The PDK used here is ASAP7 with modified .lib files: the timing, capacitance and power values were changed, while the .lef, .gds and wire RC files are unchanged. All results below are for the modified .lib, and differ from what the original PDK gives.

[config.mk]
export PLATFORM = asap7
export DESIGN_NAME = prefix_adder8
export DESIGN_NICKNAME = d
export VERILOG_FILES = /design/src/rtl/prefix_adder8.sv
export SDC_FILE = /design/constraint.sdc
export NUM_CORES = 1
export LEC_CHECK = 0
export ABC_CLOCK_PERIOD_IN_PS = 465
export BUFFER_PORTS_ARGS = -buffer_cell BUFx2_ASAP7_75t_R
export CORE_UTILIZATION = 43
export CORNER = TC
export CTS_CLUSTER_SIZE = 40
export DETAILED_ROUTE_END_ITERATION = 12
export PLACE_DENSITY = 0.74
export SLEW_MARGIN = 10
export SYNTH_ARGS = -nofsm -noshare
export SYNTH_HDL_FRONTEND = slang
export SYNTH_SLANG_ARGS = --single-unit
export TC_NLDM_LIB_FILES = /design/modified/asap7sc7p5t_AO_RVT_TT_nldm_211120.lib /design/modified/asap7sc7p5t_INVBUF_RVT_TT_nldm_220122.lib /design/modified/asap7sc7p5t_OA_RVT_TT_nldm_211120.lib /design/modified/asap7sc7p5t_SIMPLE_RVT_TT_nldm_211120.lib /design/modified/asap7sc7p5t_SEQ_RVT_TT_nldm_220123.lib
[constraint.sdc]
# times in ps, capacitances in fF
create_clock -name clk -period 465 [get_ports clk]
set_input_delay 93 -clock clk [delete_from_list [all_inputs] [get_ports clk]]
set_output_delay 93 -clock clk [all_outputs]
set_load 2 [all_outputs]
[src/rtl/prefix_adder8.sv]
// prefix_adder8: registered 8-bit Kogge-Stone adder with carry, overflow and zero flags.
module prefix_adder8 (
  input  logic       clk,
  input  logic       reset,
  input  logic [7:0] a,
  input  logic [7:0] b,
  input  logic       cin,
  output logic [7:0] y,
  output logic       cout,
  output logic       overflow,
  output logic       zero
);
  logic [3:0][8:0] gk;
  logic [3:0][8:0] pk;
  logic [7:0] c;
  logic [7:0] s;
  logic       co;
  assign gk[0] = {a & b, cin};
  assign pk[0] = {a ^ b, 1'b0};
  // Position 0 carries cin; position i+1 holds bit i, so gk[3][i] is the carry into bit i.
  for (genvar l = 0; l < 3; l++) begin : lv
    for (genvar j = 0; j < 9; j++) begin : bt
      if (j >= (1 << l)) begin : op
        assign gk[l+1][j] = gk[l][j] | (pk[l][j] & gk[l][j-(1<<l)]);
        assign pk[l+1][j] = pk[l][j] & pk[l][j-(1<<l)];
      end else begin : pass
        assign gk[l+1][j] = gk[l][j];
        assign pk[l+1][j] = pk[l][j];
      end
    end
  end
  assign c  = gk[3][7:0];
  assign s  = pk[0][8:1] ^ c;
  assign co = gk[0][8] | (pk[0][8] & c[7]);
  always_ff @(posedge clk) begin
    if (reset) begin
      y        <= 8'h00;
      cout     <= 1'b0;
      overflow <= 1'b0;
      zero     <= 1'b1;
    end else begin
      y        <= s;
      cout     <= co;
      overflow <= c[7] ^ co;
      zero     <= ~|s;
    end
  end
endmodule

[asap7_excerpts/config.mk]
# Excerpt of asap7/config.mk
# The design's config.mk overrides what is set with ?=.
export DONT_USE_CELLS          = *x1p*_ASAP7* *xp*_ASAP7*
export DONT_USE_CELLS          += SDF* ICG*
export IO_PLACER_H             ?= M4
export IO_PLACER_V             ?= M5
export MIN_ROUTING_LAYER       ?= M2
export MIN_CLK_ROUTING_LAYER   ?= M4
export MAX_ROUTING_LAYER       ?= M7
[asap7_excerpts/tech.lef]
# Excerpt of asap7/lef/asap7_tech_1x_201209.lef
LAYER M1
  TYPE ROUTING ;
  DIRECTION VERTICAL ;
  PITCH 0.036 ;
  WIDTH 0.018 ;
END M1
LAYER M2
  TYPE ROUTING ;
  DIRECTION HORIZONTAL ;
  WIDTH 0.018 ;
  PITCH 0.045 0.036 ;
END M2
LAYER M3
  TYPE ROUTING ;
  DIRECTION VERTICAL ;
  PITCH 0.036 ;
  WIDTH 0.018 ;
END M3
LAYER M4
  TYPE ROUTING ;
  DIRECTION HORIZONTAL ;
  PITCH 0.048 ;
  WIDTH 0.024 ;
END M4
LAYER M5
  TYPE ROUTING ;
  DIRECTION VERTICAL ;
  PITCH 0.048 ;
  WIDTH 0.024 ;
END M5
LAYER M6
  TYPE ROUTING ;
  DIRECTION HORIZONTAL ;
  PITCH 0.064 ;
  WIDTH 0.032 ;
END M6
LAYER M7
  TYPE ROUTING ;
  DIRECTION VERTICAL ;
  PITCH 0.064 ;
  WIDTH 0.032 ;
  TYPE ROUTING ;
  DIRECTION VERTICAL ;
END M7
# Excerpt of asap7/lef/asap7sc7p5t_28_R_1x_220121a.lef
SITE asap7sc7p5t
  CLASS CORE ;
  SIZE 0.054 BY 0.270 ;
END asap7sc7p5t
[asap7_excerpts/setRC.tcl]
# Excerpt of asap7/setRC.tcl
# kohm/um and fF/um, for estimates until the routed wires are extracted.
set_layer_rc -layer M2 -resistance 4.62311E-02 -capacitance 1.84542E-01
set_layer_rc -layer M3 -resistance 3.63251E-02 -capacitance 1.53955E-01
set_layer_rc -layer M4 -resistance 2.03083E-02 -capacitance 1.89434E-01
set_layer_rc -layer M5 -resistance 1.93005E-02 -capacitance 1.71593E-01
set_layer_rc -layer M6 -resistance 1.18619E-02 -capacitance 1.76146E-01
set_layer_rc -layer M7 -resistance 1.25311E-02 -capacitance 1.47030E-01
set_wire_rc -signal -resistance 3.23151E-02 -capacitance 1.73323E-01
set_wire_rc -clock -resistance 5.13971E-02 -capacitance 1.44549E-01
[asap7_excerpts/modified/cells.lib]
/* modified .lib (not the original values) */
/* Excerpt of the modified library that the flow read. Cells: for some kinds of gate, the type with
   the most total area after synthesis (run 1). Some cells of the worst setup path after layout (run
   1) are included. Delay tables are given for some arcs of that path, cut to the rows and columns
   near its slews and loads. Of an arc's conditions, only those that set its delay on the path are
   kept. The other tables are samples, cut to their first index points. All files have the units and
   conditions of the first. Other cells, attributes and tables are omitted. */
/* /design/modified/asap7sc7p5t_AO_RVT_TT_nldm_211120.lib (modified) */
library (asap7sc7p5t_AO_RVT_TT_nldm_211120) {
  delay_model : table_lookup;
  capacitive_load_unit (1,ff);
  leakage_power_unit : "1pW";
  time_unit : "1ps";
  voltage_unit : "1V";
  input_threshold_pct_fall : 50;
  input_threshold_pct_rise : 50;
  nom_voltage : 0.7;
  output_threshold_pct_fall : 50;
  output_threshold_pct_rise : 50;
  slew_lower_threshold_pct_fall : 10;
  slew_lower_threshold_pct_rise : 10;
  slew_upper_threshold_pct_fall : 90;
  slew_upper_threshold_pct_rise : 90;
  lu_table_template (delay_template_7x7_x1) {
    variable_1 : input_net_transition;
    variable_2 : total_output_net_capacitance;
  }
  cell (AO221x1_ASAP7_75t_R) {
    area : 0.1458;
    leakage_power () {
      value : 292.496;
    }
    pin (Y) {
      direction : output;
      function : "(A1 * A2) + (B1 * B2) + (C)";
      max_capacitance : 46.08;
    }
    pin (A1) {
      direction : input;
      capacitance : 0.410562;
      rise_capacitance : 0.404481;
      fall_capacitance : 0.410562;
    }
    pin (A2) {
      direction : input;
      capacitance : 0.380717;
      rise_capacitance : 0.378791;
      fall_capacitance : 0.380717;
    }
    pin (B1) {
      direction : input;
      capacitance : 0.450517;
      rise_capacitance : 0.450351;
      fall_capacitance : 0.450517;
    }
    pin (B2) {
      direction : input;
      capacitance : 0.42191;
      rise_capacitance : 0.42191;
      fall_capacitance : 0.417082;
    }
    pin (C) {
      direction : input;
      capacitance : 0.419042;
      rise_capacitance : 0.413469;
      fall_capacitance : 0.419042;
    }
  }
  cell (AO31x2_ASAP7_75t_R) {
    area : 0.23328;
    pin (Y) {
      direction : output;
      function : "(A1 * A2 * A3) + (B)";
      max_capacitance : 92.16;
      timing () {
        related_pin : "A3";
        timing_sense : positive_unate;
        timing_type : combinational;
        cell_rise (delay_template_7x7_x1) {
          index_1 ("5, 10, 20");
          index_2 ("1.44, 2.88");
          values ( \
            "22.7541, 26.6817", \
            "23.8112, 27.7447", \
            "25.6907, 29.6057" \
          );
        }
      }
    }
    pin (A1) {
      direction : input;
      capacitance : 0.963577;
      rise_capacitance : 0.953068;
      fall_capacitance : 0.963577;
    }
    pin (A2) {
      direction : input;
      capacitance : 0.896918;
      rise_capacitance : 0.896918;
      fall_capacitance : 0.895221;
    }
    pin (A3) {
      direction : input;
      capacitance : 0.887966;
      rise_capacitance : 0.887966;
      fall_capacitance : 0.885495;
    }
    pin (B) {
      direction : input;
      capacitance : 0.793244;
      rise_capacitance : 0.793244;
      fall_capacitance : 0.792175;
    }
  }
}
/* /design/modified/asap7sc7p5t_INVBUF_RVT_TT_nldm_220122.lib (modified) */
library (asap7sc7p5t_INVBUF_RVT_TT_nldm_211120) {
  lu_table_template (delay_template_7x7_x1) {
    variable_1 : input_net_transition;
    variable_2 : total_output_net_capacitance;
  }
  cell (BUFx2_ASAP7_75t_R) {
    area : 0.0729;
    pin (Y) {
      direction : output;
      function : "A";
      max_capacitance : 92.16;
      timing () {
        related_pin : "A";
        timing_sense : positive_unate;
        timing_type : combinational;
        cell_fall (delay_template_7x7_x1) {
          index_1 ("5, 10");
          index_2 ("2.88, 5.76");
          values ( \
            "29.6944, 36.9571", \
            "32.0501, 39.3136" \
          );
        }
      }
    }
    pin (A) {
      direction : input;
      capacitance : 0.390024;
      rise_capacitance : 0.390024;
      fall_capacitance : 0.389988;
    }
  }
  cell (BUFx6f_ASAP7_75t_R) {
    area : 0.1458;
    leakage_power () {
      value : 818.544;
    }
    pin (Y) {
      direction : output;
      function : "A";
      max_capacitance : 184.32;
    }
    pin (A) {
      direction : input;
      capacitance : 0.878095;
      rise_capacitance : 0.877234;
      fall_capacitance : 0.878095;
    }
  }
  cell (INVx1_ASAP7_75t_R) {
    area : 0.04374;
    leakage_power () {
      value : 96.1785;
    }
    pin (Y) {
      direction : output;
      function : "!A";
      max_capacitance : 46.08;
      timing () {
        related_pin : "A";
        timing_sense : negative_unate;
        timing_type : combinational;
        cell_rise (delay_template_7x7_x1) {
          index_1 ("5, 10");
          index_2 ("0.72, 1.44, 2.88");
          values ( \
            "10.4298, 14.8603, 23.519", \
            "13.136, 17.54, 26.1425" \
          );
        }
      }
    }
    pin (A) {
      direction : input;
      capacitance : 0.464946;
      rise_capacitance : 0.464946;
      fall_capacitance : 0.464735;
    }
  }
}
/* /design/modified/asap7sc7p5t_OA_RVT_TT_nldm_211120.lib (modified) */
library (asap7sc7p5t_OA_RVT_TT_nldm_211120) {
  lu_table_template (delay_template_7x7_x1) {
    variable_1 : input_net_transition;
    variable_2 : total_output_net_capacitance;
  }
  cell (OA21x2_ASAP7_75t_R) {
    area : 0.10206;
    leakage_power () {
      value : 352.088;
    }
    pin (Y) {
      direction : output;
      function : "(A1 * B) + (A2 * B)";
      max_capacitance : 92.16;
      timing () {
        related_pin : "B";
        timing_sense : positive_unate;
        timing_type : combinational;
        when : "(A1 * !A2)";
        cell_rise (delay_template_7x7_x1) {
          index_1 ("5, 10, 20");
          index_2 ("1.44, 2.88");
          values ( \
            "26.1514, 30.5646", \
            "27.5323, 31.9435", \
            "30.2789, 34.683" \
          );
        }
      }
    }
    pin (A1) {
      direction : input;
      capacitance : 0.510309;
      rise_capacitance : 0.503373;
      fall_capacitance : 0.510309;
    }
    pin (A2) {
      direction : input;
      capacitance : 0.5381;
      rise_capacitance : 0.53721;
      fall_capacitance : 0.5381;
    }
    pin (B) {
      direction : input;
      capacitance : 0.526842;
      rise_capacitance : 0.526842;
      fall_capacitance : 0.519902;
    }
  }
}
/* /design/modified/asap7sc7p5t_SIMPLE_RVT_TT_nldm_211120.lib (modified) */
library (asap7sc7p5t_SIMPLE_RVT_TT_nldm_211120) {
  lu_table_template (delay_template_7x7_x1) {
    variable_1 : input_net_transition;
    variable_2 : total_output_net_capacitance;
  }
  power_lut_template (power_template_7x7_x1) {
    variable_1 : input_transition_time;
    variable_2 : total_output_net_capacitance;
  }
  cell (AND2x2_ASAP7_75t_R) {
    area : 0.08748;
    leakage_power () {
      value : 242.653;
    }
    pin (Y) {
      direction : output;
      function : "(A * B)";
      max_capacitance : 92.16;
    }
    pin (A) {
      direction : input;
      capacitance : 0.391494;
      rise_capacitance : 0.391494;
      fall_capacitance : 0.380783;
    }
    pin (B) {
      direction : input;
      capacitance : 0.426321;
      rise_capacitance : 0.42608;
      fall_capacitance : 0.426321;
    }
  }
  cell (AND3x1_ASAP7_75t_R) {
    area : 0.08748;
    pin (Y) {
      direction : output;
      function : "(A * B * C)";
      max_capacitance : 46.08;
      timing () {
        related_pin : "C";
        timing_sense : positive_unate;
        timing_type : combinational;
        cell_rise (delay_template_7x7_x1) {
          index_1 ("10, 20");
          index_2 ("0.72, 1.44");
          values ( \
            "25.4986, 29.428", \
            "27.3376, 31.2567" \
          );
        }
      }
    }
    pin (A) {
      direction : input;
      capacitance : 0.477702;
      rise_capacitance : 0.477173;
      fall_capacitance : 0.477702;
    }
    pin (B) {
      direction : input;
      capacitance : 0.447942;
      rise_capacitance : 0.447942;
      fall_capacitance : 0.438292;
    }
    pin (C) {
      direction : input;
      capacitance : 0.447355;
      rise_capacitance : 0.447355;
      fall_capacitance : 0.436814;
    }
  }
  cell (FAx1_ASAP7_75t_R) {
    area : 0.20412;
    leakage_power () {
      value : 301.308;
    }
    pin (CON) {
      direction : output;
      function : "(!A * !B) + (!A * !CI) + (!B * !CI)";
      max_capacitance : 46.08;
    }
    pin (SN) {
      direction : output;
      function : "(A * B * !CI) + (A * !B * CI) + (!A * B * CI) + (!A * !B * !CI)";
      max_capacitance : 46.08;
      timing () {
        related_pin : "CON";
        timing_sense : negative_unate;
        timing_type : combinational_rise;
        when : "(!A * !B * CI)";
        cell_rise (delay_template_7x7_x1) {
          index_1 ("40, 80");
          index_2 ("0.72, 1.44, 2.88");
          values ( \
            "21.9367, 27.5744, 36.8395", \
            "28.9619, 36.8719, 49.2512" \
          );
        }
      }
    }
    pin (A) {
      direction : input;
      capacitance : 1.37022;
      rise_capacitance : 1.36747;
      fall_capacitance : 1.37022;
    }
    pin (B) {
      direction : input;
      capacitance : 1.49753;
      rise_capacitance : 1.49689;
      fall_capacitance : 1.49753;
    }
    pin (CI) {
      direction : input;
      capacitance : 1.12084;
      rise_capacitance : 1.11922;
      fall_capacitance : 1.12084;
    }
  }
  cell (NAND2x1_ASAP7_75t_R) {
    area : 0.08748;
    leakage_power () {
      value : 216.228;
    }
    pin (Y) {
      direction : output;
      function : "(!A) + (!B)";
      max_capacitance : 46.08;
      timing () {
        related_pin : "A";
        timing_sense : negative_unate;
        timing_type : combinational;
        cell_rise (delay_template_7x7_x1) {
          index_1 ("5, 10");
          index_2 ("0.72, 1.44");
          values ( \
            "14.4242, 18.5444", \
            "16.8086, 21.0641" \
          );
        }
      }
    }
    pin (A) {
      direction : input;
      capacitance : 0.693128;
      rise_capacitance : 0.693128;
      fall_capacitance : 0.66778;
    }
    pin (B) {
      direction : input;
      capacitance : 0.693232;
      rise_capacitance : 0.69219;
      fall_capacitance : 0.693232;
    }
  }
  cell (NOR2x1_ASAP7_75t_R) {
    area : 0.08748;
    leakage_power () {
      value : 209.26;
    }
    pin (Y) {
      direction : output;
      function : "(!A * !B)";
      max_capacitance : 46.08;
      timing () {
        related_pin : "A";
        timing_sense : negative_unate;
        timing_type : combinational;
        cell_rise (delay_template_7x7_x1) {
          index_1 ("5, 10, 20");
          index_2 ("0.72, 1.44, 2.88");
          values ( \
            "13.0096, 16.9424, 24.69", \
            "15.1173, 19.0811, 26.869", \
            "18.4636, 22.8743, 30.704" \
          );
        }
      }
      internal_power () {
        related_pin : "B";
        rise_power (power_template_7x7_x1) {
          index_1 ("5, 10, 20");
          index_2 ("0.72, 1.44, 2.88");
          values ( \
            "0.19843, 0.202319, 0.205114", \
            "0.192139, 0.198123, 0.199783", \
            "0.18782, 0.191008, 0.194551" \
          );
        }
      }
    }
    pin (A) {
      direction : input;
      capacitance : 0.831129;
      rise_capacitance : 0.799907;
      fall_capacitance : 0.831129;
    }
    pin (B) {
      direction : input;
      capacitance : 0.844259;
      rise_capacitance : 0.844259;
      fall_capacitance : 0.842209;
    }
  }
  cell (OR2x4_ASAP7_75t_R) {
    area : 0.11664;
    leakage_power () {
      value : 733.452;
    }
    pin (Y) {
      direction : output;
      function : "(A) + (B)";
      max_capacitance : 184.32;
      timing () {
        related_pin : "A";
        timing_sense : positive_unate;
        timing_type : combinational;
        cell_rise (delay_template_7x7_x1) {
          index_1 ("5, 10");
          index_2 ("2.88, 5.76");
          values ( \
            "33.4003, 38.536", \
            "35.663, 40.8295" \
          );
        }
      }
    }
    pin (A) {
      direction : input;
      capacitance : 0.470042;
      rise_capacitance : 0.458688;
      fall_capacitance : 0.470042;
    }
    pin (B) {
      direction : input;
      capacitance : 0.483556;
      rise_capacitance : 0.483556;
      fall_capacitance : 0.483355;
    }
  }
  cell (XNOR2x2_ASAP7_75t_R) {
    area : 0.16038;
    leakage_power () {
      value : 380.825;
    }
    pin (Y) {
      direction : output;
      function : "(A * B) + (!A * !B)";
      max_capacitance : 92.16;
      internal_power () {
        related_pin : "B";
        when : "!A";
        rise_power (power_template_7x7_x1) {
          index_1 ("5, 10, 20");
          index_2 ("1.44, 2.88, 5.76");
          values ( \
            "0.440722, 0.447776, 0.454708", \
            "0.437159, 0.44392, 0.450599", \
            "0.431912, 0.438673, 0.445731" \
          );
        }
      }
    }
    pin (A) {
      direction : input;
      capacitance : 0.914296;
      rise_capacitance : 0.910289;
      fall_capacitance : 0.914296;
    }
    pin (B) {
      direction : input;
      capacitance : 0.883927;
      rise_capacitance : 0.883927;
      fall_capacitance : 0.785624;
    }
  }
  cell (XOR2x2_ASAP7_75t_R) {
    area : 0.16038;
    pin (Y) {
      direction : output;
      function : "(A * !B) + (!A * B)";
      max_capacitance : 92.16;
      timing () {
        related_pin : "B";
        timing_sense : negative_unate;
        timing_type : combinational;
        when : "A";
        cell_rise (delay_template_7x7_x1) {
          index_1 ("10, 20, 40, 80");
          index_2 ("1.44, 2.88");
          values ( \
            "58.2673, 64.7113", \
            "64.157, 70.6001", \
            "74.1467, 80.7017", \
            "88.4027, 94.8423" \
          );
        }
      }
    }
    pin (A) {
      direction : input;
      capacitance : 0.865587;
      rise_capacitance : 0.788798;
      fall_capacitance : 0.865587;
    }
    pin (B) {
      direction : input;
      capacitance : 0.913709;
      rise_capacitance : 0.913709;
      fall_capacitance : 0.906477;
    }
  }
}
/* /design/modified/asap7sc7p5t_SEQ_RVT_TT_nldm_220123.lib (modified) */
library (asap7sc7p5t_SEQ_RVT_TT_nldm_220123) {
  lu_table_template (delay_template_7x7) {
    variable_1 : input_net_transition;
    variable_2 : total_output_net_capacitance;
  }
  power_lut_template (passive_power_template_7x1) {
    variable_1 : input_transition_time;
  }
  cell (DFFHQNx1_ASAP7_75t_R) {
    area : 0.2916;
    leakage_power () {
      value : 572.045;
    }
    pin (QN) {
      direction : output;
      function : "IQN";
      max_capacitance : 46.08;
      timing () {
        related_pin : "CLK";
        timing_sense : non_unate;
        timing_type : rising_edge;
        cell_rise (delay_template_7x7) {
          index_1 ("5, 10");
          index_2 ("0.72, 1.44");
          values ( \
            "80.1744, 88.507", \
            "83.1253, 91.4674" \
          );
        }
      }
    }
    pin (CLK) {
      direction : input;
      capacitance : 0.446252;
      rise_capacitance : 0.445999;
      fall_capacitance : 0.446252;
      internal_power () {
        when : "(!D * !QN)";
        fall_power (passive_power_template_7x1) {
          index_1 ("5, 10");
          values ( \
            "0.648436, 0.644558" \
          );
        }
      }
    }
    pin (D) {
      direction : input;
      capacitance : 0.525293;
      rise_capacitance : 0.525293;
      fall_capacitance : 0.522364;
    }
    ff (IQN,IQNN) {
      clocked_on : "CLK";
      next_state : "!D";
    }
  }
}
(results with the modified .lib)
# [Yosys cells after proc, flatten, opt, wreduce, memory -nomap -nowiden]
# Cells that the tools add are included.
# Widths: inputs -> output; s select.
[classes] addsub=0 mul=0 div=0 order_cmp=0 n_eq_ne=0 n_shift=0 mux=0 n_bitwise=50 reduce_logical=2
[ops] cell="$and 1x1->1" n=28
[ops] cell="$or 1x1->1" n=18
[ops] cell="$xor 8x8->8" n=2
[ops] cell="$and 8x8->8" n=1
[ops] cell="$reduce_or 8->1" n=1
[ops] cell="$logic_not 1->1" n=1
[ops] cell="$xor 1x1->1" n=1
[word_totals] ff_bits=11 latchBits=0 ramBits=0 romBits=0 in_bits=19 out_inout_bits=11 elab_cells=56 mem_count=0

# [Depth between registers and ports, before layout]
# Gate-level depths: netlist (run 1).
[depth] depth_word=10 mapped_depth=10 depth_no_buf=9

# [Worst setup path before layout (run 1)]
# OpenSTA, ideal clock, no wires.
[synth_timing] path_kind="input to register" start="input a[3]" end="register zero" setup_ps=34.8 arrival_ps=421.9 required_time_ps=430.2 slack_ps=8.3 stages=10 path_buffers=2 cell_sequence="BUFx6f -> XOR2x1 -> OA211x2 -> OA21x2 -> OA21x2 -> BUFx12f -> FAx1 -> AND4x1 -> AND3x1 -> AO31x2"
[synth_via] elab_chain_cells=9 word_cells_on_any_way=31 cone_classes="29 x bitwise; 2 x reduce/logical"
[synth_lines] item="from (decl)" line="5" source="input logic [7:0] a,"
[synth_lines] item="$xor 8x8->8 or $and 8x8->8 (tied branches)" line="19, 18"
[synth_lines] item="$and 1x1->1" line="24" source="assign gk[l+1][j] = gk[l][j] | (pk[l][j] & gk[l][j-(1<<l)]);"
[synth_lines] item="$or 1x1->1" line="24"
[synth_lines] item="$and 1x1->1" line="24"
[synth_lines] item="$or 1x1->1 (2 in series)" line="24"
[synth_lines] item="$xor 8x8->8 (*)" line="33" source="assign s = pk[0][8:1] ^ c;"
[synth_lines] item="$reduce_or 8->1 (*)" line="45" source="zero <= ~|s;"
[synth_lines] item="$logic_not 1->1 (*)" line="45"
[synth_lines] item="to (signal assigned)" line="45"
[synth_lines] item="to (decl)" line="11" source="output logic zero"
# Every way passes the cells marked *; elsewhere a longest branch is shown, timed or not.
# A chain may end at the register's enable or synchronous reset.

# [Final worst setup path (run 1)]
[layout_timing] start="input b[4]" end="register zero"
[layout_via] elab_chain_cells=9 word_cells_on_any_way=26 cone_classes="24 x bitwise; 2 x reduce/logical"
[layout_lines] item="from (decl)" line="6" source="input logic [7:0] b,"
[layout_lines] item="$xor 8x8->8" line="19" source="assign pk[0] = {a ^ b, 1'b0};"
[layout_lines] item="$and 1x1->1" line="24"
[layout_lines] item="$or 1x1->1" line="24"
[layout_lines] item="$and 1x1->1" line="24"
[layout_lines] item="$or 1x1->1 (2 in series)" line="24"
[layout_lines] item="$xor 8x8->8 (*)" line="33"
[layout_lines] item="$reduce_or 8->1 (*)" line="45"
[layout_lines] item="$logic_not 1->1 (*)" line="45"
# Marks and branches as above.

# [Cells and area after synthesis (run 1), for the excerpt's cell types]
[synth_cell_usage] lib_cell="DFFHQNx1" n=11 total_area_um2=3.208
[synth_cell_usage] lib_cell="NOR2x1" n=10 total_area_um2=0.875
[synth_cell_usage] lib_cell="XNOR2x2" n=5 total_area_um2=0.802
[synth_cell_usage] lib_cell="INVx1" n=15 total_area_um2=0.656
[synth_cell_usage] lib_cell="FAx1" n=3 total_area_um2=0.612
[synth_cell_usage] lib_cell="XOR2x2" n=3 total_area_um2=0.481
[synth_cell_usage] lib_cell="OA21x2" n=3 total_area_um2=0.306
[synth_cell_usage] lib_cell="AO221x1" n=2 total_area_um2=0.292
[synth_cell_usage] lib_cell="BUFx6f" n=2 total_area_um2=0.292
[synth_cell_usage] lib_cell="AO31x2" n=1 total_area_um2=0.233
[synth_cell_usage] lib_cell="AND2x2" n=2 total_area_um2=0.175
[synth_cell_usage] lib_cell="AND3x1" n=2 total_area_um2=0.175
[synth_cell_usage] lib_cell="OR2x4" n=1 total_area_um2=0.117
[synth_cell_usage] lib_cell="NAND2x1" n=1 total_area_um2=0.087
[synth_cell_usage] lib_cell="BUFx2" n=1 total_area_um2=0.073
[synth_cell_usage] lib_cell="types not in the excerpt (12)" n=17 total_area_um2=2.260
[synth_cell_usage] lib_cell="all cells" n=79 total_area_um2=10.643

# [Cell delays on the worst setup path of the routed design (run 1)]
# Extracted parasitics: loads include the wires, and delays are computed at the effective capacitance, not at the whole load.
[layout_path_start] path_kind="input to register" input_arrival_ps=93.0
[layout_path_arcs] lib_cell="BUFx2" arc="A to Y" edges="fall to fall" input_wire_delay_ps=0.0 input_slew_ps=0.1 output_load_fF=3.08 arc_delay_ps=27.8 out_arrival_ps=120.8
[layout_path_arcs] lib_cell="XOR2x2" arc="B to Y" edges="fall to rise" input_wire_delay_ps=0.1 input_slew_ps=21.0 output_load_fF=1.31 arc_delay_ps=64.0 out_arrival_ps=185.0
[layout_path_arcs] lib_cell="OA211x2" arc="B to Y" edges="rise to rise" input_wire_delay_ps=0.1 input_slew_ps=20.4 output_load_fF=0.60 arc_delay_ps=33.9 out_arrival_ps=218.9
[layout_path_arcs] lib_cell="OA21x2" arc="B to Y" edges="rise to rise" input_wire_delay_ps=0.0 input_slew_ps=13.0 output_load_fF=1.09 arc_delay_ps=27.3 out_arrival_ps=246.3
[layout_path_arcs] lib_cell="OA21x2" arc="A1 to Y" edges="rise to rise" input_wire_delay_ps=0.1 input_slew_ps=12.7 output_load_fF=2.71 arc_delay_ps=31.9 out_arrival_ps=278.2
[layout_path_arcs] lib_cell="FAx1" arc="CI to CON" edges="rise to fall" input_wire_delay_ps=0.3 input_slew_ps=21.3 output_load_fF=2.43 arc_delay_ps=29.7 out_arrival_ps=308.2
[layout_path_arcs] lib_cell="FAx1" arc="CON to SN" edges="fall to rise" input_wire_delay_ps=0.0 input_slew_ps=43.4 output_load_fF=1.45 arc_delay_ps=28.4 out_arrival_ps=336.6
[layout_path_arcs] lib_cell="AND4x1" arc="A to Y" edges="rise to rise" input_wire_delay_ps=0.1 input_slew_ps=54.0 output_load_fF=0.50 arc_delay_ps=38.4 out_arrival_ps=375.1
[layout_path_arcs] lib_cell="AND3x1" arc="C to Y" edges="rise to rise" input_wire_delay_ps=0.0 input_slew_ps=13.9 output_load_fF=1.01 arc_delay_ps=27.8 out_arrival_ps=402.9
[layout_path_arcs] lib_cell="AO31x2" arc="A3 to Y" edges="rise to rise" input_wire_delay_ps=0.1 input_slew_ps=16.1 output_load_fF=0.56 arc_delay_ps=22.6 out_arrival_ps=425.6
[layout_path_end] arrival_ps=425.6 required_time_ps=499.4 slack_ps=73.8

(results with the modified .lib)
==> metrics, run 1 <==
Synthesized Nets 101; achievable clock frequency 2560 MHz; Seq pwr share 43.3%; WS Path Type in -> reg; HP Class in -> reg; Clk pin slew, worst setup/hold paths between 20 and 25 ps; Gate power share roughly a third; Core Region around 24 sq um; via count 683; RSZ-0062 raised after global routing false; GPL Wtd Cong approximately 0.47; DPL Wire Length 146 um; Row Count 18; CTS resizes 0; # nets final between 100 and 150; first-pass GRT wire length ~270 um; Synth Area per Inst around 0.13 sq um; synth-to-layout area growth 29.5%; drt drc 0; largest net degree at the start of global routing 12; fin. max-slew vios 0; CTS Buffer Depth 2; hold depth 2; I/O pins 30; CTS tree done; Least-Margin Pin Slew around 75 ps; final hold violations 0; DRT iter0 DRCs 14; worst vdd ir 2.26 mV; synthesis-stage register bit count 11; clk sinks 11; final WL about 150 um; required time worst endpoint between 400 and 500 ps; drt first pass iters 3; DR WL/cell 1.03 um; top post-synthesis cells by area DFFHQNx1 (30%), NOR2x1 (8.2%), XNOR2x2 (7.5%); peak fanout along the critical path 5; crit path capture zero; TritonCTS Buffers 3; H-tree depth 1; Mapped Cells 79; Int Pwr around 0.064 mW; synth warn 1; remaining antenna violation count 0; CP Capture Type register; sw power roughly 0.022 mW; Worst EP arrival approximately 430 ps; crit path max-delay cell type XOR2x2; sequential-to-total area share from yosys stat ~30%; overall die width approximately 7 um; min Tclk post-route 391 ps; Initial Util ~45%; Post-Syn Area approximately 11 sq um; GRT Total Usage 4.22%; Max-slew headroom about three quarters; die height 6.98 um; Synth cell types 27; setup_tns 0 ps; Yosys top cell by area DFFHQNx1; die area between 40 and 50 sq um; Core Util, Final about 58%; Avg Vias per Cell 4.68; root buf cell BUFx2; Post-CTS Setup Repair Bufs 0; max-cap violations 0; Most Frequent Cell on Critical Path OA21x2; sw frac between 20 and 30%; ordered cell list for the critical path BUFx2 -> XOR2x2 -> OA211x2 -> OA21x2 -> OA21x2 -> FAx1 -> AND4x1 -> AND3x1 -> AO31x2; endpoints failing setup 0; status finished, final reports clean; leakage power figure between 20 and 25 nW; cts hold-fix bufs 0; PwrDens 6270 nW/um^2; Port Buf Inserts 29; Clk network pwr share around a fifth; proportion of layout cells with a drive suffix above 1 a little over half; CP Launch Type input port; Largest stage delay, worst path roughly 64 ps; crit share post-route about 84%; vias in the first global route 687; diode count 0; share of the synthesized area in the top cell type 30.1%; Crit. Startpoint b[4]; aggregate global routing overflow 0
logic make-up after synthesis:
| logic type | after synthesis | synth area share (%) |
|---|---|---|
| buffers and inverters | 20 | 12.6 |
| AOI/OAI and AO/OA | 11 | 13.0 |
| DFF | 11 | 30.1 |
| xor gates and xnor gates | 11 | 17.0 |
| and+or+nand+nor | 19 | 16.6 |
| adders and majority gates | 7 | 10.7 |
layout by cell type, fill, tap and decap left out:
cell type  instances
BUFx6f             2
OA211x2            2
NOR2x2             1
AO21x1             1
BUFx3              1
AOI21x1            1
MAJx2              4
OR2x2              1
XOR2x1             2
XNOR2x1            1
NAND2x1            1
XOR2x2             3
INVx1             15
AO221x1            2
AND2x2             2
BUFx2             32
OA21x2             3
DFFHQNx1          11
OAI21x1            1
AO31x2             1
XNOR2x2            5
OR2x4              1
AND3x1             2
FAx1               3
NOR2x1            10
AND4x1             1
INVx2              1
how the worst min path moves through the flow:
stage,startpoint,to
after floorplan,reset,overflow
after global placement,reset,zero
after detailed placement,reset,zero
after CTS,reset,zero
after global routing,reset,zero
final,reset,zero
cell usage after synthesis:
cell type	n
OR2x4	1
AO31x2	1
OAI21x1	1
BUFx12f	1
NAND2x1	1
OR2x2	1
XOR2x2	3
AND2x2	2
INVx1	15
NOR2x2	1
BUFx2	1
NOR2x1	10
MAJx2	4
OA211x2	2
AND4x1	1
XOR2x1	2
INVx2	1
OA21x2	3
XNOR2x1	1
XNOR2x2	5
FAx1	3
AO221x1	2
AO21x1	1
DFFHQNx1	11
BUFx6f	2
AND3x1	2
AOI21x1	1
layout make-up:
| class | count | area [sq um] |
|---|---|---|
| clock buffer | 4 | 0.306 |
| sequential | 11 | 3.21 |
| fill | 129 | 10.1 |
| inverter | 16 | 0.714 |
| tap | 36 | 1.05 |
| multi-input combinational | 48 | 6.09 |
| timing repair buffer | 31 | 2.41 |
per-layer routing:
metal	vias to the layer above	track usage (%)	routed length, um
M1	294	-	-
M2	336	7.44	54
M3	37	8.61	71
M4	16	1.79	13
M5	0	2.87	11
M6	0	0	0
M7	-	0	0
through the flow:
stage / power (mW) / cell area [sq um] / worst slack [ps] / hold slack, ps / instances
detailed placement: 0.0696 / 13.5 / 3.76 / 138 / 142
global placement: 0.0692 / 13.5 / 9.92 / 137 / 142
finish: 0.0864 / 13.8 / 73.8 / 73.4 / 146
floorplan: 0.0618 / 10.6 / 8.30 / 85.1 / 79
CTS: 0.0870 / 13.8 / 73.8 / 72.2 / 146
global route: 0.0890 / 13.8 / 65.5 / 71.7 / 146
worst max-delay path, delay by kind of cell:
kind                       cells  cell delay (ps)
buffers and inverters          1               28
xor gates and xnor gates       1               64
AOI/OAI and AO/OA              4              116
adders and majority gates      1               58
and+or+nand+nor                2               66
flip-flops by register name (all words and copies together), names as in the netlist:
name,cells
y,8
cout,1
overflow,1
zero,1
power groups by stage:
stage	sequential, mW	clock (mW)	combinational [mW]
2_1_floorplan	0.0386	0	0.0232
3_3_place_gp	0.0386	0	0.0306
3_5_place_dp	0.0387	0	0.0309
4_1_cts	0.0374	0.0187	0.0309
5_1_grt	0.0375	0.0193	0.0322
6_report	0.0374	0.0185	0.0305
(Power assumes the default switching activity.)
==> run 2: changes to the inputs <==
Settings changed: ABC_CLOCK_PERIOD_IN_PS 465 to 390, PLACE_DENSITY 0.74 to 0.71.
Clock period 465 ps to 390 ps, I/O delays scaled along.
(results with the modified .lib)
==> metrics, run 2 (synthesis gave the netlist of run 1 again) <==
HP Class in -> reg; Non-Filler Instances 150; vias in the first global route 717; Avg Vias per Cell between 4 and 5; H-tree depth 1; CTS tree done; required time worst endpoint about 430 ps; remaining antenna violation count 0; Clk pin slew, worst setup/hold paths around 25 ps; GRT Total Usage 4.17%; diode count 0; # nets final roughly 140; most common cell after layout, fill and taps aside BUFx2; Worst Setup Slack, final between 20 and 25 ps; clk sinks 11; drt drc 0; I/O pins 30; Core Region about 24 sq um; Least-Margin Pin Slew 72.0 ps; crit share post-route a little over nine tenths; HP Start reset; synth-to-layout area growth 34.9%; WS Path Type in -> reg; Max-slew headroom between 70% and 80%; leakage power figure 22.5 nW; die area around 49 sq um; proportion of layout cells with a drive suffix above 1 between 50% and 60%; RSZ-0062 raised after global routing false; min Tclk post-route around 370 ps; CP Launch Type input port; CTS Buffer Depth 2; pre-CTS setup slack -49.8 ps; CTS resizes 0; Port Buf Inserts 29; endpoints failing setup 0; total power approximately 0.11 mW; Row Count 18; overall die width between 6 and 7 um; status finished, final reports clean; drt first pass iters 2; worst vdd ir between 2 and 3 mV; Post-CTS Setup Repair Bufs 0; via count roughly 700; fin. max-slew vios 0; TritonCTS Buffers 3; peak fanout along the critical path 3; largest net degree at the start of global routing 12; most frequent cells in the layout BUFx2 (32), INVx1 (15), DFFHQNx1 (11); CP Capture Type register; sink of the worst hold path zero; max FFs per register 8; max-cap violations 0; most flop-heavy register y; dpl cells roughly 150; aggregate global routing overflow 0; first-pass GRT wire length 259 um; cts hold-fix bufs 0; DPL Wire Length around 140 um; root buf cell BUFx2; hold depth 2; Worst EP arrival roughly 400 ps; die height ~7.0 um; Core Util, Final between 60% and 70%; DR WL/cell 1.01 um; PwrDens about 7400 nW/um^2; achievable clock frequency ~2700 MHz; Initial Util roughly 45%; final WL roughly 150 um; DRT iter0 DRCs 13; final hold violations 0; GPL Wtd Cong roughly 0.46
run 2: area by class of cell:
class | count | area (sq um)
fill | 146 | 9.52
tap | 36 | 1.05
multi-input combinational | 48 | 6.09
inverter | 16 | 0.714
clock buffer | 4 | 0.306
sequential | 11 | 3.21
timing repair buffer | 35 | 2.99
run 2: how the worst max path moves through the flow:
stage                     startpoint    to  slack (ps)
final                           b[4]  zero          21
after global routing            b[4]  zero          15
after CTS                       b[4]  zero          21
after detailed placement        b[4]  zero         -50
after global placement          b[4]  zero         -43
after floorplan                 b[3]  zero         -45
run 2: power breakdown:
group / switching [mW] / internal (mW) / leakage [nW]
Combinational: 0.0170 / 0.0221 / 15.6
Sequential: 0.000803 / 0.0437 / 6.24
Clock: 0.00940 / 0.0130 / 0.614
Total: 0.0272 / 0.0789 / 22.5
run 2: metrics by stage:
step / TNS [ps] / hold slack (ps) / area, sq um
6_report: 0 / 56.2 / 14.4
5_1_grt: 0 / 55.7 / 14.4
4_1_cts: 0 / 56.5 / 14.4
3_5_place_dp: -62.8 / 123 / 14.1
3_3_place_gp: -51.6 / 123 / 14.1
2_1_floorplan: -46.0 / 70.1 / 10.9
run 2: worst max-delay path: stages:
cell	delay, ps
BUFx2	26
XOR2x2	62
OA211x2	34
OA21x2	27
OA21x2	30
FAx1	59
AND4x1	37
AND3x1	28
AO31x2	23
run 2: metal layers:
| layer | vias up | GRT usage, % | wire length [um] |
|---|---|---|---|
| M7 | - | 0 | 0 |
| M6 | 0 | 0 | 0 |
| M5 | 0 | 4.52 | 18 |
| M4 | 16 | 1.36 | 12 |
| M3 | 38 | 8.22 | 69 |
| M2 | 341 | 6.58 | 51 |
| M1 | 301 | - | - |
==> run 3: changes to the inputs <==
Settings changed: CORE_UTILIZATION 43 to 38, PLACE_DENSITY 0.71 to unset.
(results with the modified .lib)
==> metrics, run 3 (synthesis gave the netlist of run 1 again) <==
status finished, final reports clean; setup_tns 0 ps; Max-slew headroom between 70% and 80%; CTS tree done; CTS resizes 0; hold_ws 59.5 ps; I/O pins 30; required time worst endpoint roughly 420 ps; achievable clock frequency between 2000 and 3000 MHz; GRT Total Usage under 10%; Avg Vias per Cell ~4.6; most flop-heavy register y; # nets final ~140; Worst Setup Slack, final 15.8 ps; peak fanout along the critical path 4; RSZ-0062 raised after global routing false; wl on M2 about 45 um; largest net degree at the start of global routing 12; HP Class in -> reg; pre-CTS setup slack -54.9 ps; Port Buf Inserts 29; die height 7.29 um; Row Count 19; grt M3 use 8.63%; CTS Buffer Depth 2; Initial Util between 30% and 40%; endpoints failing setup 0; fin. max-slew vios 0; cts hold-fix bufs 0; DRT iter0 DRCs 10; CP Launch Type input port; die area about 53 sq um; proportion of layout cells with a drive suffix above 1 approximately 54%; M3 Wirelength about 73 um; clk sinks 11; worst vdd ir approximately 3.5 mV; gr busiest metal M3; TritonCTS Buffers 3; synth-to-layout area growth 32.7%; PwrDens ~7400 nW/um^2; via count 687; fin area about 14 sq um; Worst EP arrival about 410 ps; crit share post-route about 96%; Clk pin slew, worst setup/hold paths about 25 ps; DPL Wire Length approximately 150 um; M4 usage in global routing 1.62%; most common cell after layout, fill and taps aside BUFx2; M4 routed WL 16 um; first-pass GRT wire length ~270 um; aggregate global routing overflow 0; H-tree depth 1; overall die width between 7 and 8 um; drt drc 0; root buf cell BUFx2; GPL Wtd Cong about 0.46; most frequent cells in the layout BUFx2 (32), INVx1 (15), DFFHQNx1 (11); DR WL/cell a little over 1 um; final WL 152 um; GR Util M2 between 6 and 7%; Post-CTS Setup Repair Bufs 0; Core Region 26.9 sq um; max-cap violations 0; max FFs per register 8; remaining antenna violation count 0; drt first pass iters 2; final hold violations 0; Post-DP Area approximately 14 sq um; vias in the first global route slightly below 800; WS Path Type in -> reg; min Tclk post-route about 370 ps; diode count 0; CP Capture Type register; Least-Margin Pin Slew 74.7 ps; leakage power figure ~22 nW
==> run 3: area by class of cell <==
class	instances	area [sq um]
clock buffer	4	0.306
fill	155	12.7
inverter	16	0.714
multi-input combinational	48	6.09
sequential	11	3.21
tap	38	1.11
timing repair buffer	33	2.70
==> run 3: worst paths after layout <==
| path | start | end | slack, ps | depth (start not counted) |
|---|---|---|---|---|
| max | a[3] | zero | 16 | 9 |
| min | reset | zero | 59 | 2 |
==> run 3: report_power, final <==
group | switching (mW) | internal, mW
combinational | 0.0168 | 0.0213
sequential | 0.000800 | 0.0437
clock | 0.00950 | 0.0130
total | 0.0271 | 0.0781
==> run 3: critical path: stages <==
cell,delay [ps]
BUFx2,30
XOR2x1,51
OA211x2,51
OA21x2,24
OA21x2,34
FAx1,52
AND4x1,37
AND3x1,28
AO31x2,23
==> run 3: metal layers <==
layer | up-vias | share of wire (%)
M7 | - | 0
M6 | 0 | 0
M5 | 0 | 11
M4 | 17 | 11
M3 | 32 | 48
M2 | 342 | 30
M1 | 296 | -
==> run 3: per-stage QoR <==
stage	power [mW]	cells	utilization, %
final	0.105	150	52.6
after global routing	0.109	150	52.6
after CTS	0.106	150	52.6
after detailed placement	0.0848	146	51.4
after global placement	0.0847	146	51.4
after floorplan	0.0745	79	-
